Note: the PDK is modified. The flow below ran on IHP SG13G2 with a modified .lib file, in which the cells' delays, pin capacitances and power were randomly rescaled. The results are therefore not those of the original IHP SG13G2. The other PDK files (.lef, .gds, wire RC) are unchanged.

==> config.mk <==
export PLATFORM = ihp-sg13g2
export DESIGN_NAME = scratchpad_mem_arbiter
export DESIGN_NICKNAME = d
export VERILOG_FILES = /design/src/rtl/scratchpad_mem_arbiter.sv
export SDC_FILE = /design/constraint.sdc
export NUM_CORES = 1
export LEC_CHECK = 0
export ABC_AREA = 1
export BUFFER_PORTS_ARGS = -buffer_cell sg13g2_buf_2
export CAP_MARGIN = 20
export CORE_MARGIN = 35
export CORE_UTILIZATION = 53
export CTS_BUF_LIST = sg13g2_buf_4 sg13g2_buf_8
export DETAILED_ROUTE_END_ITERATION = 10
export LIB_FILES = /design/modified/sg13g2_stdcell_typ_1p20V_25C.lib
export PLACE_DENSITY = 0.87
export SETUP_SLACK_MARGIN = 0.1
export SYNTH_ARGS = -nofsm -noshare
export SYNTH_HDL_FRONTEND = slang
export SYNTH_SLANG_ARGS = --single-unit
==> constraint.sdc <==
create_clock -name clk -period 2.3 [get_ports clk]
set_input_delay 0.345 -clock clk [delete_from_list [all_inputs] [get_ports clk]]
set_output_delay 0.345 -clock clk [all_outputs]
set_load 0.01 [all_outputs]
==> src/rtl/scratchpad_mem_arbiter.sv <==
// Shares one word-wide memory port between row-wide scratchpad loads/stores,
// which are split into word beats, and single-word core accesses (round-robin).
//
// state | meaning
// IDLE  | no transfer in flight; arbitrate scratchpad vs core
// SP_LD | scratchpad row load, one word beat per memory access
// SP_ST | scratchpad row store, one word beat per memory access
// CORE  | single core word access
// DONE  | one-cycle row completion, sLoad_hit or sStore_hit asserted
module scratchpad_mem_arbiter #(
    parameter int WORD_W       = 32,
    parameter int BITS_PER_ROW = 64,
    parameter int ROW_S_W      = 2,
    parameter int NUM_ROWS     = 4
) (
    input  logic                    clk,
    input  logic                    rst,
    input  logic                    sLoad,
    input  logic                    sStore,
    input  logic [WORD_W-1:0]       load_addr,
    input  logic [WORD_W-1:0]       store_addr,
    input  logic [BITS_PER_ROW-1:0] store_data,
    output logic [BITS_PER_ROW-1:0] load_data,
    output logic                    sLoad_hit,
    output logic                    sStore_hit,
    output logic [ROW_S_W-1:0]      sLoad_row,
    input  logic                    core_ren,
    input  logic                    core_wen,
    input  logic [WORD_W-1:0]       core_addr,
    input  logic [WORD_W-1:0]       core_wdata,
    output logic [WORD_W-1:0]       core_rdata,
    output logic                    core_ready,
    output logic                    mem_ren,
    output logic                    mem_wen,
    output logic [WORD_W-1:0]       mem_addr,
    output logic [WORD_W-1:0]       mem_wdata,
    input  logic [WORD_W-1:0]       mem_rdata,
    input  logic                    mem_ready
);

    localparam int BEATS  = BITS_PER_ROW / WORD_W;
    localparam int BEAT_W = (BEATS > 1) ? $clog2(BEATS) : 1;
    localparam logic [WORD_W-1:0] STRIDE = WORD_W'(WORD_W / 8);

    typedef enum logic [2:0] {
        IDLE,
        SP_LD,
        SP_ST,
        CORE,
        DONE
    } state_t;

    state_t state, state_nxt;

    logic [BEAT_W-1:0]       beat;
    logic [ROW_S_W-1:0]      row_cnt;
    logic                    last_sp;
    logic                    sp_ld_q;
    logic [WORD_W-1:0]       base_addr;
    logic [BITS_PER_ROW-1:0] row_wdata;
    logic                    core_wr_q;
    logic [WORD_W-1:0]       core_addr_q;
    logic [WORD_W-1:0]       core_wdata_q;

    logic                    sp_req;
    logic                    core_req;
    logic                    grant_sp;
    logic                    grant_core;
    logic                    last_beat;
    logic                    row_last;
    logic [WORD_W-1:0]       beat_addr;
    logic [WORD_W-1:0]       beat_word;

    assign sp_req     = sLoad | sStore;
    assign core_req   = core_ren | core_wen;
    // last_sp low means the core had the previous grant, so the scratchpad wins a tie
    assign grant_sp   = sp_req & (~core_req | ~last_sp);
    assign grant_core = core_req & ~grant_sp;

    assign last_beat  = (beat == BEAT_W'(BEATS - 1));
    assign row_last   = (row_cnt == ROW_S_W'(NUM_ROWS - 1));
    assign beat_addr  = base_addr + (WORD_W'(beat) * STRIDE);

    assign core_rdata = mem_rdata;
    assign sLoad_row  = row_cnt;

    always_comb begin
        beat_word = '0;
        for (int b = 0; b < BEATS; b++) begin
            if (beat == BEAT_W'(b)) begin
                beat_word = row_wdata[b*WORD_W +: WORD_W];
            end
        end
    end

    always_ff @(posedge clk) begin
        if (rst) begin
            state <= IDLE;
        end else begin
            state <= state_nxt;
        end
    end

    always_comb begin
        state_nxt  = state;
        mem_ren    = 1'b0;
        mem_wen    = 1'b0;
        mem_addr   = '0;
        mem_wdata  = '0;
        sLoad_hit  = 1'b0;
        sStore_hit = 1'b0;
        core_ready = 1'b0;
        case (state)
            IDLE: begin
                if (grant_sp) begin
                    state_nxt = sStore ? SP_ST : SP_LD;
                end else if (grant_core) begin
                    state_nxt = CORE;
                end
            end
            SP_LD: begin
                mem_ren  = 1'b1;
                mem_addr = beat_addr;
                if (mem_ready && last_beat) begin
                    state_nxt = DONE;
                end
            end
            SP_ST: begin
                mem_wen   = 1'b1;
                mem_addr  = beat_addr;
                mem_wdata = beat_word;
                if (mem_ready && last_beat) begin
                    state_nxt = DONE;
                end
            end
            CORE: begin
                mem_ren    = ~core_wr_q;
                mem_wen    = core_wr_q;
                mem_addr   = core_addr_q;
                mem_wdata  = core_wr_q ? core_wdata_q : '0;
                core_ready = mem_ready;
                if (mem_ready) begin
                    state_nxt = IDLE;
                end
            end
            DONE: begin
                sLoad_hit  = sp_ld_q;
                sStore_hit = ~sp_ld_q;
                state_nxt  = IDLE;
            end
            default: begin
                state_nxt = IDLE;
            end
        endcase
    end

    always_ff @(posedge clk) begin
        if (rst) begin
            beat         <= '0;
            row_cnt      <= '0;
            last_sp      <= 1'b0;
            sp_ld_q      <= 1'b0;
            base_addr    <= '0;
            row_wdata    <= '0;
            core_wr_q    <= 1'b0;
            core_addr_q  <= '0;
            core_wdata_q <= '0;
            load_data    <= '0;
        end else begin
            case (state)
                IDLE: begin
                    beat <= '0;
                    if (grant_sp) begin
                        last_sp   <= 1'b1;
                        sp_ld_q   <= ~sStore;
                        base_addr <= sStore ? store_addr : load_addr;
                        row_wdata <= store_data;
                    end else if (grant_core) begin
                        last_sp      <= 1'b0;
                        core_wr_q    <= core_wen;
                        core_addr_q  <= core_addr;
                        core_wdata_q <= core_wdata;
                    end
                end
                SP_LD, SP_ST: begin
                    if (mem_ready) begin
                        if (state == SP_LD) begin
                            for (int b = 0; b < BEATS; b++) begin
                                if (beat == BEAT_W'(b)) begin
                                    load_data[b*WORD_W +: WORD_W] <= mem_rdata;
                                end
                            end
                        end
                        beat <= last_beat ? '0 : beat + BEAT_W'(1);
                    end
                end
                DONE: begin
                    if (sp_ld_q) begin
                        row_cnt <= row_last ? '0 : row_cnt + ROW_S_W'(1);
                    end
                end
                default: ;
            endcase
        end
    end

endmodule

==> ihp-sg13g2_excerpts/config.mk <==
# Excerpt of ihp-sg13g2/config.mk
# A value set with ?= is a default, which the design's own settings replace.
export DONT_USE_CELLS += \
sg13g2_lgcp_1 \
sg13g2_sighold \
sg13g2_slgcp_1 \
sg13g2_dfrbp_2
export CORE_MARGIN ?= 17.5
export PLACE_DENSITY ?= 0.65
export MIN_ROUTING_LAYER    ?= Metal2
export MAX_ROUTING_LAYER    ?= Metal5
==> ihp-sg13g2_excerpts/tech.lef <==
# Excerpt of ihp-sg13g2/lef/sg13g2_tech.lef
LAYER Metal2
  TYPE ROUTING ;
  DIRECTION VERTICAL ;
  PITCH 0.48 ;
  WIDTH 0.20 ;
END Metal2
LAYER Metal3
  TYPE ROUTING ;
  DIRECTION HORIZONTAL ;
  PITCH 0.42 ;
  WIDTH 0.20 ;
END Metal3
LAYER Metal4
  TYPE ROUTING ;
  DIRECTION VERTICAL ;
  PITCH 0.48 ;
  WIDTH 0.20 ;
END Metal4
LAYER Metal5
  TYPE ROUTING ;
  DIRECTION HORIZONTAL ;
  PITCH 0.42 ;
  WIDTH 0.20 ;
END Metal5
# Excerpt of ihp-sg13g2/lef/sg13g2_stdcell.lef
SITE CoreSite
  CLASS CORE ;
  SIZE 0.48 BY 3.78 ;
END CoreSite
==> ihp-sg13g2_excerpts/setRC.tcl <==
# Excerpt of ihp-sg13g2/setRC.tcl
# kohm/um and pF/um, for estimates until the routed wires are extracted.
set_layer_rc -layer Metal2 -resistance 2.53519E-03 -capacitance 1.69121E-04
set_layer_rc -layer Metal3 -resistance 1.54329E-03 -capacitance 1.82832E-04
set_layer_rc -layer Metal4 -resistance 6.31424E-04 -capacitance 1.66454E-04
set_layer_rc -layer Metal5 -resistance 6.84051E-04 -capacitance 8.57431E-05
set_wire_rc -signal -resistance 2.07259E-03 -capacitance 1.73072E-04
set_wire_rc -clock -resistance 2.48603E-03 -capacitance 1.44812E-04
==> ihp-sg13g2_excerpts/modified/cells.lib <==
/* Modified .lib (not the original IHP SG13G2 values) */
/* An excerpt, not the whole library; the values are the modified ones that the flow read. Cells:
   for some kinds of gate, the type with the most total area after synthesis of the first run. It
   also covers part of the worst setup path after synthesis of the first run. Delay tables are given
   for some arcs of that path, cut to the rows and columns near its slews and loads. The other
   tables are samples, cut to their first index points. Everything else is left out. */
/* /design/modified/sg13g2_stdcell_typ_1p20V_25C.lib (modified) */
library (sg13g2_stdcell_typ_1p20V_25C) {
  delay_model : table_lookup;
  capacitive_load_unit (1,pf);
  leakage_power_unit : "1pW";
  time_unit : "1ns";
  voltage_unit : "1V";
  nom_voltage : 1.2;
  power_lut_template (POWER_7x7ds1) {
    variable_1 : input_transition_time;
    variable_2 : total_output_net_capacitance;
  }
  lu_table_template (TIMING_DELAY_7x7ds1) {
    variable_1 : input_net_transition;
    variable_2 : total_output_net_capacitance;
  }
  power_lut_template (passive_POWER_7x1ds1) {
    variable_1 : input_transition_time;
  }
  cell (sg13g2_a21oi_1) {
    area : 9.072;
    cell_leakage_power : 74.41;
    pin (Y) {
      direction : "output";
      function : "!((A1*A2)+B1)";
      timing () {
        related_pin : "A1";
        timing_sense : negative_unate;
        timing_type : combinational;
        cell_rise (TIMING_DELAY_7x7ds1) {
          index_1 ("0.0186, 0.0966");
          index_2 ("0.001, 0.0234, 0.039");
          values ( \
            "0.0431574, 0.164407, 0.247237", \
            "0.066836, 0.194269, 0.277489" \
          );
        }
      }
      internal_power () {
        related_pin : "B1";
        rise_power (POWER_7x7ds1) {
          index_1 ("0.0186, 0.0966, 0.174");
          index_2 ("0.001, 0.0234");
          values ( \
            "0.0019843, 0.00238021", \
            "0.00193171, 0.00216001", \
            "0.00206797, 0.00209228" \
          );
        }
      }
    }
    pin (A1) {
      direction : "input";
      capacitance : 0.00295364;
      rise_capacitance : 0.0029262;
      fall_capacitance : 0.00298108;
    }
    pin (A2) {
      direction : "input";
      capacitance : 0.0029885;
      rise_capacitance : 0.0030339;
      fall_capacitance : 0.0029431;
    }
    pin (B1) {
      direction : "input";
      capacitance : 0.00282072;
      rise_capacitance : 0.00288982;
      fall_capacitance : 0.00275163;
    }
  }
  cell (sg13g2_buf_1) {
    area : 7.2576;
    cell_leakage_power : 124.658;
    pin (X) {
      direction : "output";
      function : "A";
    }
    pin (A) {
      direction : "input";
      capacitance : 0.00169754;
      rise_capacitance : 0.00171955;
      fall_capacitance : 0.00167554;
    }
  }
  cell (sg13g2_buf_4) {
    area : 14.5152;
    pin (X) {
      direction : "output";
      function : "A";
      timing () {
        related_pin : "A";
        timing_sense : positive_unate;
        timing_type : combinational;
        cell_fall (TIMING_DELAY_7x7ds1) {
          index_1 ("0.0186, 0.0966");
          index_2 ("0.001, 0.0936");
          values ( \
            "0.046209, 0.093718", \
            "0.0738854, 0.122141" \
          );
        }
      }
    }
    pin (A) {
      direction : "input";
      capacitance : 0.00277661;
      rise_capacitance : 0.0028944;
      fall_capacitance : 0.00265883;
    }
  }
  cell (sg13g2_dfrbpq_1) {
    area : 48.9888;
    cell_leakage_power : 301.204;
    pin (Q) {
      direction : "output";
      function : "IQ";
      timing () {
        related_pin : "CLK";
        timing_sense : non_unate;
        timing_type : rising_edge;
        cell_rise (TIMING_DELAY_7x7ds1) {
          index_1 ("0.0186, 0.0966");
          index_2 ("0.001, 0.0234");
          values ( \
            "0.14537, 0.206047", \
            "0.180311, 0.241523" \
          );
        }
      }
    }
    pin (CLK) {
      direction : "input";
      capacitance : 0.00218805;
      rise_capacitance : 0.00234579;
      fall_capacitance : 0.00200402;
      internal_power () {
        rise_power (passive_POWER_7x1ds1) {
          index_1 ("0.0186, 0.0966");
          values ( \
            "0.00651761, 0.00628969" \
          );
        }
      }
    }
    pin (D) {
      direction : "input";
      capacitance : 0.0011215;
      rise_capacitance : 0.00111353;
      fall_capacitance : 0.00112948;
    }
    pin (RESET_B) {
      direction : "input";
      capacitance : 0.00401846;
      rise_capacitance : 0.00402631;
      fall_capacitance : 0.00401192;
    }
    ff (IQ,IQN) {
      clear : "RESET_B'";
      clocked_on : "CLK";
      next_state : "D";
    }
  }
  cell (sg13g2_inv_1) {
    area : 5.4432;
    cell_leakage_power : 39.692;
    pin (Y) {
      direction : "output";
      function : "!(A)";
      timing () {
        related_pin : "A";
        timing_sense : negative_unate;
        timing_type : combinational;
        cell_rise (TIMING_DELAY_7x7ds1) {
          index_1 ("0.0186, 0.0966, 0.174");
          index_2 ("0.001, 0.0234");
          values ( \
            "0.020976, 0.0865948", \
            "0.0406301, 0.129927", \
            "0.0504485, 0.164251" \
          );
        }
      }
    }
    pin (A) {
      direction : "input";
      capacitance : 0.00209324;
      rise_capacitance : 0.00213102;
      fall_capacitance : 0.00205547;
    }
  }
  cell (sg13g2_nand2_1) {
    area : 7.2576;
    cell_leakage_power : 88.5577;
    pin (Y) {
      direction : "output";
      function : "!(A*B)";
      timing () {
        related_pin : "A";
        timing_sense : negative_unate;
        timing_type : combinational;
        cell_rise (TIMING_DELAY_7x7ds1) {
          index_1 ("0.0186, 0.0966, 0.174");
          index_2 ("0.001, 0.0234");
          values ( \
            "0.0172657, 0.0660138", \
            "0.0332163, 0.0984299", \
            "0.0411763, 0.124114" \
          );
        }
      }
    }
    pin (A) {
      direction : "input";
      capacitance : 0.00236646;
      rise_capacitance : 0.00240066;
      fall_capacitance : 0.00233226;
    }
    pin (B) {
      direction : "input";
      capacitance : 0.00244206;
      rise_capacitance : 0.00253874;
      fall_capacitance : 0.00234536;
    }
  }
  cell (sg13g2_nand2_2) {
    area : 10.8864;
    pin (Y) {
      direction : "output";
      function : "!(A*B)";
      timing () {
        related_pin : "A";
        timing_sense : negative_unate;
        timing_type : combinational;
        cell_rise (TIMING_DELAY_7x7ds1) {
          index_1 ("0.0186, 0.0966, 0.174");
          index_2 ("0.001, 0.0468");
          values ( \
            "0.015538, 0.0658868", \
            "0.0296186, 0.0983075", \
            "0.0364221, 0.123852" \
          );
        }
        cell_fall (TIMING_DELAY_7x7ds1) {
          index_1 ("0.0186, 0.0966");
          index_2 ("0.001, 0.0468");
          values ( \
            "0.0210968, 0.0976501", \
            "0.0369848, 0.129113" \
          );
        }
      }
    }
    pin (A) {
      direction : "input";
      capacitance : 0.00458513;
      rise_capacitance : 0.00466106;
      fall_capacitance : 0.0045092;
    }
    pin (B) {
      direction : "input";
      capacitance : 0.00468477;
      rise_capacitance : 0.00488089;
      fall_capacitance : 0.00448864;
    }
  }
  cell (sg13g2_nand4_1) {
    area : 10.8864;
    pin (Y) {
      direction : "output";
      function : "!(A*B*C*D)";
      timing () {
        related_pin : "A";
        timing_sense : negative_unate;
        timing_type : combinational;
        cell_fall (TIMING_DELAY_7x7ds1) {
          index_1 ("0.0186, 0.0966");
          index_2 ("0.001, 0.0234");
          values ( \
            "0.0434281, 0.17952", \
            "0.0632957, 0.204821" \
          );
        }
      }
    }
    pin (A) {
      direction : "input";
      capacitance : 0.00235424;
      rise_capacitance : 0.00238003;
      fall_capacitance : 0.00232846;
    }
    pin (B) {
      direction : "input";
      capacitance : 0.00246848;
      rise_capacitance : 0.00254772;
      fall_capacitance : 0.00238923;
    }
    pin (C) {
      direction : "input";
      capacitance : 0.00248384;
      rise_capacitance : 0.0025735;
      fall_capacitance : 0.00239417;
    }
    pin (D) {
      direction : "input";
      capacitance : 0.00245946;
      rise_capacitance : 0.00255944;
      fall_capacitance : 0.00235948;
    }
  }
  cell (sg13g2_nor2_1) {
    area : 7.2576;
    cell_leakage_power : 65.5096;
    pin (Y) {
      direction : "output";
      function : "!(A+B)";
    }
    pin (A) {
      direction : "input";
      capacitance : 0.00291905;
      rise_capacitance : 0.00289169;
      fall_capacitance : 0.00294641;
    }
    pin (B) {
      direction : "input";
      capacitance : 0.0028023;
      rise_capacitance : 0.00287306;
      fall_capacitance : 0.00273153;
    }
  }
  cell (sg13g2_nor3_2) {
    area : 16.3296;
    pin (Y) {
      direction : "output";
      function : "!(A+B+C)";
      timing () {
        related_pin : "C";
        timing_sense : negative_unate;
        timing_type : combinational;
        cell_rise (TIMING_DELAY_7x7ds1) {
          index_1 ("0.0186, 0.0966, 0.174, 0.3294");
          index_2 ("0.001, 0.0468");
          values ( \
            "0.0314826, 0.172398", \
            "0.0472786, 0.192331", \
            "0.0569779, 0.213145", \
            "0.0703038, 0.253509" \
          );
        }
      }
    }
    pin (A) {
      direction : "input";
      capacitance : 0.0055293;
      rise_capacitance : 0.00546615;
      fall_capacitance : 0.00559245;
    }
    pin (B) {
      direction : "input";
      capacitance : 0.00552173;
      rise_capacitance : 0.00552014;
      fall_capacitance : 0.0055233;
    }
    pin (C) {
      direction : "input";
      capacitance : 0.00534898;
      rise_capacitance : 0.00551342;
      fall_capacitance : 0.00518452;
    }
  }
  cell (sg13g2_o21ai_1) {
    area : 9.072;
    cell_leakage_power : 122.841;
    pin (Y) {
      direction : "output";
      function : "!((A1+A2)*B1)";
      timing () {
        related_pin : "A1";
        timing_sense : negative_unate;
        timing_type : combinational;
        cell_rise (TIMING_DELAY_7x7ds1) {
          index_1 ("0.0186, 0.0966, 0.174");
          index_2 ("0.001, 0.0234, 0.039");
          values ( \
            "0.0768677, 0.257171, 0.380632", \
            "0.109651, 0.294437, 0.418223", \
            "0.130967, 0.32633, 0.450569" \
          );
        }
      }
      internal_power () {
        related_pin : "B1";
        rise_power (POWER_7x7ds1) {
          index_1 ("0.0186, 0.0966");
          index_2 ("0.001, 0.0234");
          values ( \
            "0.00127734, 0.0016647", \
            "0.00116167, 0.00148667" \
          );
        }
      }
    }
    pin (A1) {
      direction : "input";
      capacitance : 0.00323669;
      rise_capacitance : 0.00332561;
      fall_capacitance : 0.00314776;
    }
    pin (A2) {
      direction : "input";
      capacitance : 0.00320698;
      rise_capacitance : 0.00338644;
      fall_capacitance : 0.00302751;
    }
    pin (B1) {
      direction : "input";
      capacitance : 0.00308124;
      rise_capacitance : 0.00316764;
      fall_capacitance : 0.00299485;
    }
  }
  cell (sg13g2_tiehi) {
    area : 7.2576;
    cell_leakage_power : 73.7439;
    pin (L_HI) {
      direction : "output";
      function : "1";
    }
  }
  cell (sg13g2_xnor2_1) {
    area : 14.5152;
    cell_leakage_power : 146.075;
    pin (Y) {
      direction : "output";
      function : "!(A^B)";
      timing () {
        related_pin : "A";
        timing_sense : non_unate;
        timing_type : combinational;
        cell_rise (TIMING_DELAY_7x7ds1) {
          index_1 ("0.0186, 0.0966");
          index_2 ("0.001, 0.0234");
          values ( \
            "0.0386212, 0.132355", \
            "0.0581758, 0.155194" \
          );
        }
      }
    }
    pin (A) {
      direction : "input";
      capacitance : 0.00522826;
      rise_capacitance : 0.00525913;
      fall_capacitance : 0.0051974;
    }
    pin (B) {
      direction : "input";
      capacitance : 0.00473213;
      rise_capacitance : 0.00475194;
      fall_capacitance : 0.00471232;
    }
  }
}
# results with the modified .lib
* The excerpt's cells in the synthesized netlist of the first run *
instances and area
  library cell     count  total area (um^2)
  dfrbpq_1         233    11414.4
  o21ai_1          213    1932.3
  a21oi_1          201    1823.5
  nor2_1           161    1168.5
  buf_1            139    1008.8
  inv_1            177    963.4
  nand2_1          106    769.3
  nor3_2           6      98.0
  nand2_2          4      43.5
  nand4_1          4      43.5
  buf_4            2      29.0
  xnor2_1          2      29.0
  tiehi            1      7.3
  other types (9)  196    1854.3
  all cells        1445   21184.9

* Worst setup path after synthesis of the first run, arc by arc *
No wires, ideal clock.

launch
  path kind = register to output
  clock arrival at the launching flip-flop = 0.0000 ns

arcs
  library cell  timing arc  edge in and out  input transition (ns)  fanout  load (pF)  cell delay (ns)  output arrival (ns)
  dfrbpq_1      CLK -> Q    rise -> rise     0.0000                 1       0.0130     0.1695           0.1695
  buf_16        A -> X      rise -> rise     0.0588                 9       0.0225     0.0589           0.2284
  nand2_2       A -> Y      rise -> fall     0.0159                 4       0.0153     0.0443           0.2727
  nor3_2        C -> Y      fall -> rise     0.0449                 3       0.0074     0.0566           0.3294
  nand4_1       A -> Y      rise -> fall     0.0584                 4       0.0126     0.1257           0.4550
  nor3_2        C -> Y      fall -> rise     0.1329                 3       0.0074     0.0728           0.5278
  nand4_1       A -> Y      rise -> fall     0.0672                 1       0.0027     0.0661           0.5939
  buf_4         A -> X      fall -> fall     0.0570                 4       0.0124     0.0658           0.6597
  nor3_2        C -> Y      fall -> rise     0.0192                 5       0.0129     0.0684           0.7280
  nand4_1       A -> Y      rise -> fall     0.0794                 4       0.0124     0.1306           0.8586
  nor3_2        C -> Y      fall -> rise     0.1327                 4       0.0106     0.0832           0.9418
  nand3_1       A -> Y      rise -> fall     0.0796                 1       0.0027     0.0567           0.9985
  buf_4         A -> X      fall -> fall     0.0438                 4       0.0124     0.0610           1.0596
  nor3_2        C -> Y      fall -> rise     0.0189                 5       0.0129     0.0683           1.1278
  nand3_1       A -> Y      rise -> fall     0.0794                 4       0.0151     0.1181           1.2460
  nor3_2        C -> Y      fall -> rise     0.1148                 3       0.0099     0.0783           1.3243
  nand2_2       A -> Y      rise -> fall     0.0754                 2       0.0069     0.0439           1.3682
  nand2_2       A -> Y      fall -> rise     0.0327                 1       0.0024     0.0197           1.3879
  nand3_1       A -> Y      rise -> fall     0.0149                 1       0.0023     0.0386           1.4265
  nand2_1       A -> Y      fall -> rise     0.0370                 1       0.0100     0.0422           1.4687

at the end point
  arrival = 1.4687 ns
  required time = 1.9550 ns
  slack = 0.4863 ns

# results with the modified .lib
==> results.sh, run 1 <==
export IMPL_layout_filler_cells=1845
export IMPL_fin_skew_ns=0.006501
export IMPL_design_die_area_sq_um=72860
export IMPL_post_route_drc_count=0
export IMPL_wire_per_inst_um=28.37
export IMPL_drt_vias_per_instance=5.464
export IMPL_drtAntennaViolNets=0
export IMPL_cts_htree_levels=3
export IMPL_detail_route_wirelength_um=61360
export IMPL_clock_fmax_ghz=0.4491
export IMPL_synth_seq_area_share=0.5388
export IMPL_inserted_diodes=0
export IMPL_hold_path_startpoint="core_wdata_q[6]$_SDFFE_PP0P_"
export IMPL_worst_pin_slew_ns=0.2998
export IMPL_power_static_leakage_nw=985.3
export IMPL_layout_drive_gt1_share=0.2122
export IMPL_numClockSinks=233
export IMPL_outcome="finished clean"
export IMPL_synth_most_common_cell="sg13g2_dfrbpq_1"
export IMPL_placementRows=52
export IMPL_crit_path_cell_trace="nand2_2 > nor3_2 > nand4_1 > nor3_2 > nand4_1 > buf_2 > nor3_2 > nand4_1 > nor3_2 > nand3_1 > nor3_2 > nand3_1 > buf_2 > nor2_2 > nand2_2 > xnor2_1 > nand2_1 > nand2_1 > buf_2"
export IMPL_p_clk_frac=0.198
export IMPL_place_detailed_instances=2079
export IMPL_timing_final_hold_violations=0
export IMPL_port_buffer_count=397
export IMPL_clkTransAtPathRegs_ns=0.02
export IMPL_critical_path_arrival_ns=1.88
export IMPL_global_route_wire_length_before_repair_um=87480
export IMPL_taps=0
export IMPL_detail_route_iter0_violations=808
export IMPL_critical_path_max_stage_delay_ns=0.17
export IMPL_yosys_top_cells_count="sg13g2_dfrbpq_1, sg13g2_o21ai_1, sg13g2_a21oi_1, sg13g2_inv_1, sg13g2_nor2_1"
export IMPL_timing_critical_path_required_ns=1.96
export IMPL_total_power_mw=9.286
export IMPL_clk_root_buffer_cell="sg13g2_buf_8"
export IMPL_crit_path_max_fanout=5
export IMPL_yosysWarnings=1
export IMPL_postSynth_topFlopCell="sg13g2_dfrbpq_1"
export IMPL_ioPinCount=398
export IMPL_yosysUniqueCellTypes=22
export IMPL_postSynthAreaPerCell_sq_um=14.66
export IMPL_holdWs_ns=0.2518
export IMPL_net_switching_power_mw=3.264
export IMPL_synthesized_instance_count=1445
export IMPL_ys_seq_elements=233
export IMPL_grt_pass1_vias=11690
export IMPL_worstSkewPairLatency_ns=0.18
export IMPL_layout_core_utilization=0.7071
export IMPL_grt_overflow_total=0
export IMPL_global_route_usage_total=0.1056
export IMPL_synthesized_cell_area_sq_um=21180
export IMPL_largest_area_contributor_in_the_synthesized_netlist="sg13g2_dfrbpq_1"
export IMPL_crit_reg2reg_capture="row_wdata[52]$_SDFFE_PP0P_"
export IMPL_crit_path_end_kind="output pin"
export IMPL_drtPass1Iterations=5
export IMPL_ff2ff_path_depth=11
export IMPL_cap_viol_max_count=0
export IMPL_drv_fanout=0
export IMPL_fin_cells=2163
export IMPL_clk_path_buf_depth=3
export IMPL_power_per_standard_cell_area_nw_per_um2=334.6
export IMPL_place_gp_congestion=0.6167
export IMPL_initial_core_util=0.5398
export IMPL_min_to="core_wdata_q[6]$_SDFFE_PP0P_"
export IMPL_finalSetupViolations=0
export IMPL_worst_path_most_repeated_cell="sg13g2_nor3_2"
export IMPL_cell_depth_of_the_worst_min_delay_path=2
export IMPL_synth_top_area_frac=0.5388
export IMPL_rsz_0062_raised_after_global_routing="true"
export IMPL_critical_path_slowest_cell="sg13g2_dfrbpq_2"
export IMPL_cts_made_buffers=39
export IMPL_post_synth_main_area_contributors="sg13g2_dfrbpq_1, sg13g2_o21ai_1, sg13g2_a21oi_1"
export IMPL_cts_tree="done"
export IMPL_area_growth_synth_to_final_pct=30.99
export IMPL_hp_class="flop to flop"
export IMPL_dieWidth_um=269.9
export IMPL_period_utilization=0.9682
export IMPL_period_minus_slack_ns=2.227
export IMPL_num_nets_final=2391
export IMPL_core_region_area_sq_um=39250
export IMPL_pwr_share_comb=0.316
export IMPL_post_dp_hpwl_um=51200
export IMPL_seqPwrFrac=0.486
export IMPL_maxSlewHeadroom=0.8805
export IMPL_max_vdd_ir_drop_uv=10930
export IMPL_die_y_um=269.9
export IMPL_grt_antenna_before_repair=0
export IMPL_setup_worst_path_class="flop to output pin"
export IMPL_rr_startpoint="state[1]$_SDFFE_PP0P_"
export IMPL_pin_count_of_the_biggest_net_entering_global_routing=9
export IMPL_cell_internal_pwr_mw=6.021
export IMPL_final_max_slew_viol_count=0
export IMPL_route_vias_total=11820
export IMPL_launching_element_type_of_the_critical_path="flop"
export IMPL_power_switching_fraction=0.3515
export IMPL_reg2reg_setup_slack_ns=0.88
cell type report:
class | instances | area [sq um] | area share
Timing Repair Buffer | 584 | 4966 | 0.1789
Sequential cell | 233 | 11420 | 0.4114
Clock inverter | 3 | 21.77 | 0.0007846
Clock buffer | 41 | 967.1 | 0.03485
Inverter | 177 | 967.1 | 0.03485
Multi-Input combinational cell | 892 | 7720 | 0.2782
Tie cell | 233 | 1691 | 0.06094
worst max-delay path: cells and delay by family, from the launching register on:
kind / cells / cell delay (ns)
and+or+nand+nor: 15 / 1.24
DFF: 1 / 0.17
xor gates and xnor gates: 1 / 0.07
buffers and inverters: 3 / 0.22
worst max path at each step:
| stage | from | endpoint | cells after the start |
|---|---|---|---|
| 2_1_floorplan | beat$_SDFFE_PP0P_ | mem_addr[31] | 19 |
| 5_1_grt | beat$_SDFFE_PP0P_ | mem_addr[12] | 27 |
| 3_5_place_dp | base_addr[2]$_SDFFE_PP0P_ | mem_addr[31] | 17 |
| 4_1_cts | base_addr[2]$_SDFFE_PP0P_ | mem_addr[31] | 18 |
| 6_report | beat$_SDFFE_PP0P_ | mem_addr[29] | 19 |
| 3_3_place_gp | base_addr[3]$_SDFFE_PP0P_ | mem_addr[31] | 17 |
power groups by stage:
stage / combinational [mW] / clock (mW) / sequential [mW]
2_1_floorplan: 1.78 / 0 / 4.42
3_3_place_gp: 2.76 / 0 / 4.47
3_5_place_dp: 2.88 / 0 / 4.52
4_1_cts: 2.90 / 1.85 / 4.51
5_1_grt: 3.34 / 2.00 / 4.59
6_report: 2.93 / 1.84 / 4.51
layout by cell type (no fill, tap or decap), drive strengths merged, types with 12 or more instances in the layout:
master    n
buf     625
tiehi   233
dfrbpq  233
o21ai   213
a21oi   201
inv     180
nor2    162
nand2   110
nor3     86
nand3    54
nor2b    37
nand2b   12
per-layer routing:
| layer | wire, um | track usage |
|---|---|---|
| Metal4 | 2137 | 0 |
| Metal2 | 31310 | 0.2567 |
| Metal3 | 27910 | 0.1735 |
| Metal5 | 0 | 0 |
sequential cells by signal, indices dropped and copies added, names as in the netlist:
signal	cells
load_data	64
row_wdata	64
base_addr	32
core_addr_q	32
core_wdata_q	32
state	3
sLoad_row	2
beat	1
core_wr_q	1
last_sp	1
sp_ld_q	1
kinds of logic (layout without fill, tap and decap cells):
| kind of cell | count (synthesis) | in the layout | synth area share |
|---|---|---|---|
| simple gates | 467 | 467 | 0.1802 |
| compound gates | 423 | 423 | 0.1827 |
| buf+inv | 319 | 805 | 0.09661 |
| flops | 233 | 233 | 0.5388 |
| xor+xnor | 2 | 2 | 0.001370 |
| other cells | 1 | 233 | 0.0003426 |
per-stage QoR:
stage               TNS (ns)  setup WS (ns)  cell area, sq um
floorplan                  0         0.4863             22870
global placement           0         0.2704             26460
detailed placement         0         0.1042             26460
CTS                        0         0.1000             27480
global route         -0.2607       -0.06667             27750
finish                     0        0.07316             27750
timing repair:
item                                    4_1_cts  5_1_grt
gates resized for setup                       0        5
setup buffers                                 4       36
pin swaps                                     0       10
hold buffers                                  0        0
hold endpoints to repair                      0        0
endpoints found under the setup margin        7        7
(Power assumes the default switching activity.)
==> run 2: changes to the inputs <==
--- a/config.mk
+++ b/config.mk
@@ -6,7 +6,7 @@
 export NUM_CORES = 1
 export LEC_CHECK = 0
 export ABC_AREA = 1
-export BUFFER_PORTS_ARGS = -buffer_cell sg13g2_buf_2
+export BUFFER_PORTS_ARGS = -buffer_cell sg13g2_buf_1
 export CAP_MARGIN = 20
 export CORE_MARGIN = 35
 export CORE_UTILIZATION = 53
# results with the modified .lib
==> results.sh, run 2 (synthesized netlist as in run 1, its figures left out) <==
export IMPL_cell_depth_of_the_worst_min_delay_path=2
export IMPL_drtAntennaViolNets=0
export IMPL_die_y_um=269.9
export IMPL_drv_fanout=0
export IMPL_grt_overflow_total=0
export IMPL_grt_pass1_vias=11480
export IMPL_detail_route_iter0_violations=795
export IMPL_taps=0
export IMPL_pin_count_of_the_biggest_net_entering_global_routing=9
export IMPL_timing_final_hold_violations=0
export IMPL_timing_critical_path_required_ns=1.96
export IMPL_cts_htree_levels=3
export IMPL_crit_path_max_fanout=4
export IMPL_max_vdd_ir_drop_uv=8868
export IMPL_power_switching_fraction=0.3538
export IMPL_clock_fmax_ghz=0.4520
export IMPL_post_dp_hpwl_um=51250
export IMPL_worstSkewPairLatency_ns=0.18
export IMPL_cts_made_buffers=39
export IMPL_rr_startpoint="state[1]$_SDFFE_PP0P_"
export IMPL_global_route_usage_total=0.1045
export IMPL_ff2ff_path_depth=10
export IMPL_largest_registers="load_data: 64 flops, row_wdata: 64 flops"
export IMPL_drtPass1Iterations=5
export IMPL_detail_route_wirelength_um=60740
export IMPL_cap_viol_max_count=0
export IMPL_global_route_wire_length_before_repair_um=86880
export IMPL_pwr_share_comb=0.310
export IMPL_grt_antenna_before_repair=0
export IMPL_crit_path_end_kind="output pin"
export IMPL_layout_cells_most_common_list="sg13g2_buf_1, sg13g2_tiehi, sg13g2_dfrbpq_1"
export IMPL_critical_path_arrival_ns=1.87
export IMPL_period_minus_slack_ns=2.213
export IMPL_initial_core_util=0.5398
export IMPL_net_switching_power_mw=3.261
export IMPL_fin_skew_ns=0.006776
export IMPL_maxSlewHeadroom=0.8638
export IMPL_power_static_leakage_nw=1003
export IMPL_port_buffer_count=397
export IMPL_inserted_diodes=0
export IMPL_holdWs_ns=0.2522
export IMPL_fin_cells=2150
export IMPL_design_die_area_sq_um=72860
export IMPL_p_clk_frac=0.202
export IMPL_timing_setup_tns_ns=0
export IMPL_core_region_area_sq_um=39250
export IMPL_drt_vias_per_instance=5.459
export IMPL_post_route_drc_count=0
export IMPL_crit_reg2reg_capture="base_addr[30]$_SDFFE_PP0P_"
export IMPL_min_to="core_addr_q[9]$_SDFFE_PP0P_"
export IMPL_clkTransAtPathRegs_ns=0.02
export IMPL_wire_per_inst_um=28.25
export IMPL_final_max_slew_viol_count=0
export IMPL_clk_root_buffer_cell="sg13g2_buf_8"
export IMPL_period_utilization=0.9620
export IMPL_place_gp_congestion=0.6141
export IMPL_setup_worst_path_class="flop to output pin"
export IMPL_final_common_cell="sg13g2_buf_1"
export IMPL_area_growth_synth_to_final_pct=27.27
export IMPL_worst_pin_slew_ns=0.3415
export IMPL_cts_tree="done"
export IMPL_cell_internal_pwr_mw=5.956
export IMPL_seqPwrFrac=0.488
export IMPL_place_detailed_instances=2080
export IMPL_launching_element_type_of_the_critical_path="flop"
export IMPL_ioPinCount=398
export IMPL_reg2reg_setup_slack_ns=0.85
export IMPL_launch_point_of_the_worst_path="beat$_SDFFE_PP0P_"
export IMPL_hp_class="flop to flop"
export IMPL_placementRows=52
export IMPL_route_vias_total=11740
export IMPL_rsz_0062_raised_after_global_routing="true"
export IMPL_dieWidth_um=269.9
export IMPL_clk_path_buf_depth=3
export IMPL_numClockSinks=233
export IMPL_power_per_standard_cell_area_nw_per_um2=341.9
export IMPL_finalSetupViolations=0
export IMPL_post_cts_hold_buffer_count=0
export IMPL_num_nets_final=2376
export IMPL_outcome="finished clean"
export IMPL_layout_drive_gt1_share=0.03302
export IMPL_hold_path_startpoint="core_addr_q[9]$_SDFFE_PP0P_"
==> run 2: changes by cell type in the layout (fill, tap and decap cells not counted), sizes merged <==
cell	delta
inv	+1
buf	-14
==> run 2: area by class of cell <==
type                    count  area, sq um
inverters                 177        965.3
tie cells                 233         1691
flip-flops and latches    233        11420
multi-input cells         892         7720
clock buffers              42        990.7
clock inverters             4        21.77
fillers                  1952        12290
repair buffers            569         4155
==> run 2: per-layer routing <==
layer	GRT usage	wire, um	vias to the layer above
Metal4	0.0004646	2319	4
Metal5	0	37	-
Metal2	0.2573	30980	5255
Metal3	0.1688	27400	439
Metal1	-	-	6039
==> run 2: worst max-delay path by stage <==
| stage | depth (start not counted) | end | slack (ns) |
|---|---|---|---|
| 3_3_place_gp | 17 | mem_addr[31] | 0.26 |
| 5_1_grt | 18 | mem_addr[27] | -0.03 |
| 4_1_cts | 18 | mem_addr[31] | 0.11 |
| 6_report | 19 | mem_addr[30] | 0.09 |
| 2_1_floorplan | 19 | mem_addr[31] | 0.49 |
| 3_5_place_dp | 17 | mem_addr[31] | 0.11 |
==> run 2: worst max-delay path, stage by stage, from the launching register on <==
cell and delay (ns):
sg13g2_dfrbpq_2 0.17, sg13g2_nand2_2 0.06, sg13g2_nor3_2 0.09, sg13g2_nand4_1 0.08, sg13g2_buf_2 0.07, sg13g2_nor3_2 0.08, sg13g2_nand4_1 0.09, sg13g2_buf_2 0.08
sg13g2_nor3_2 0.09, sg13g2_nand4_1 0.12, sg13g2_nor3_2 0.09, sg13g2_nand3_1 0.10, sg13g2_nor3_2 0.10, sg13g2_nand3_1 0.07, sg13g2_buf_1 0.07, sg13g2_nor3_2 0.09
sg13g2_nor2_1 0.03, sg13g2_nand3b_1 0.09, sg13g2_nand2_1 0.04, sg13g2_buf_2 0.07
==> run 2: repair_timing <==
action / 4_1_cts / 5_1_grt
pin swaps: 3 / 10
setup endpoints to repair: 7 / 10
gates resized for setup: 0 / 11
setup buffers: 6 / 18
cloned: 0 / 0
==> run 2: per-stage QoR <==
stage,total power [mW],setup WS (ns),utilization,cell area [sq um]
2_1_floorplan,6.204,0.4863,-,22870
3_3_place_gp,7.120,0.2611,0.6561,25750
3_5_place_dp,7.297,0.1074,0.6561,25750
4_1_cts,9.182,0.1087,0.6830,26810
5_1_grt,9.826,-0.03238,0.6869,26960
6_report,9.218,0.08748,0.6869,26960
==> run 2: power groups by stage <==
stage	clock, mW	combinational (mW)	sequential [mW]
after global placement	0	2.66	4.46
after detailed placement	0	2.79	4.51
after floorplan	0	1.78	4.42
final	1.87	2.85	4.50
after CTS	1.88	2.82	4.49
after global routing	2.01	3.24	4.57
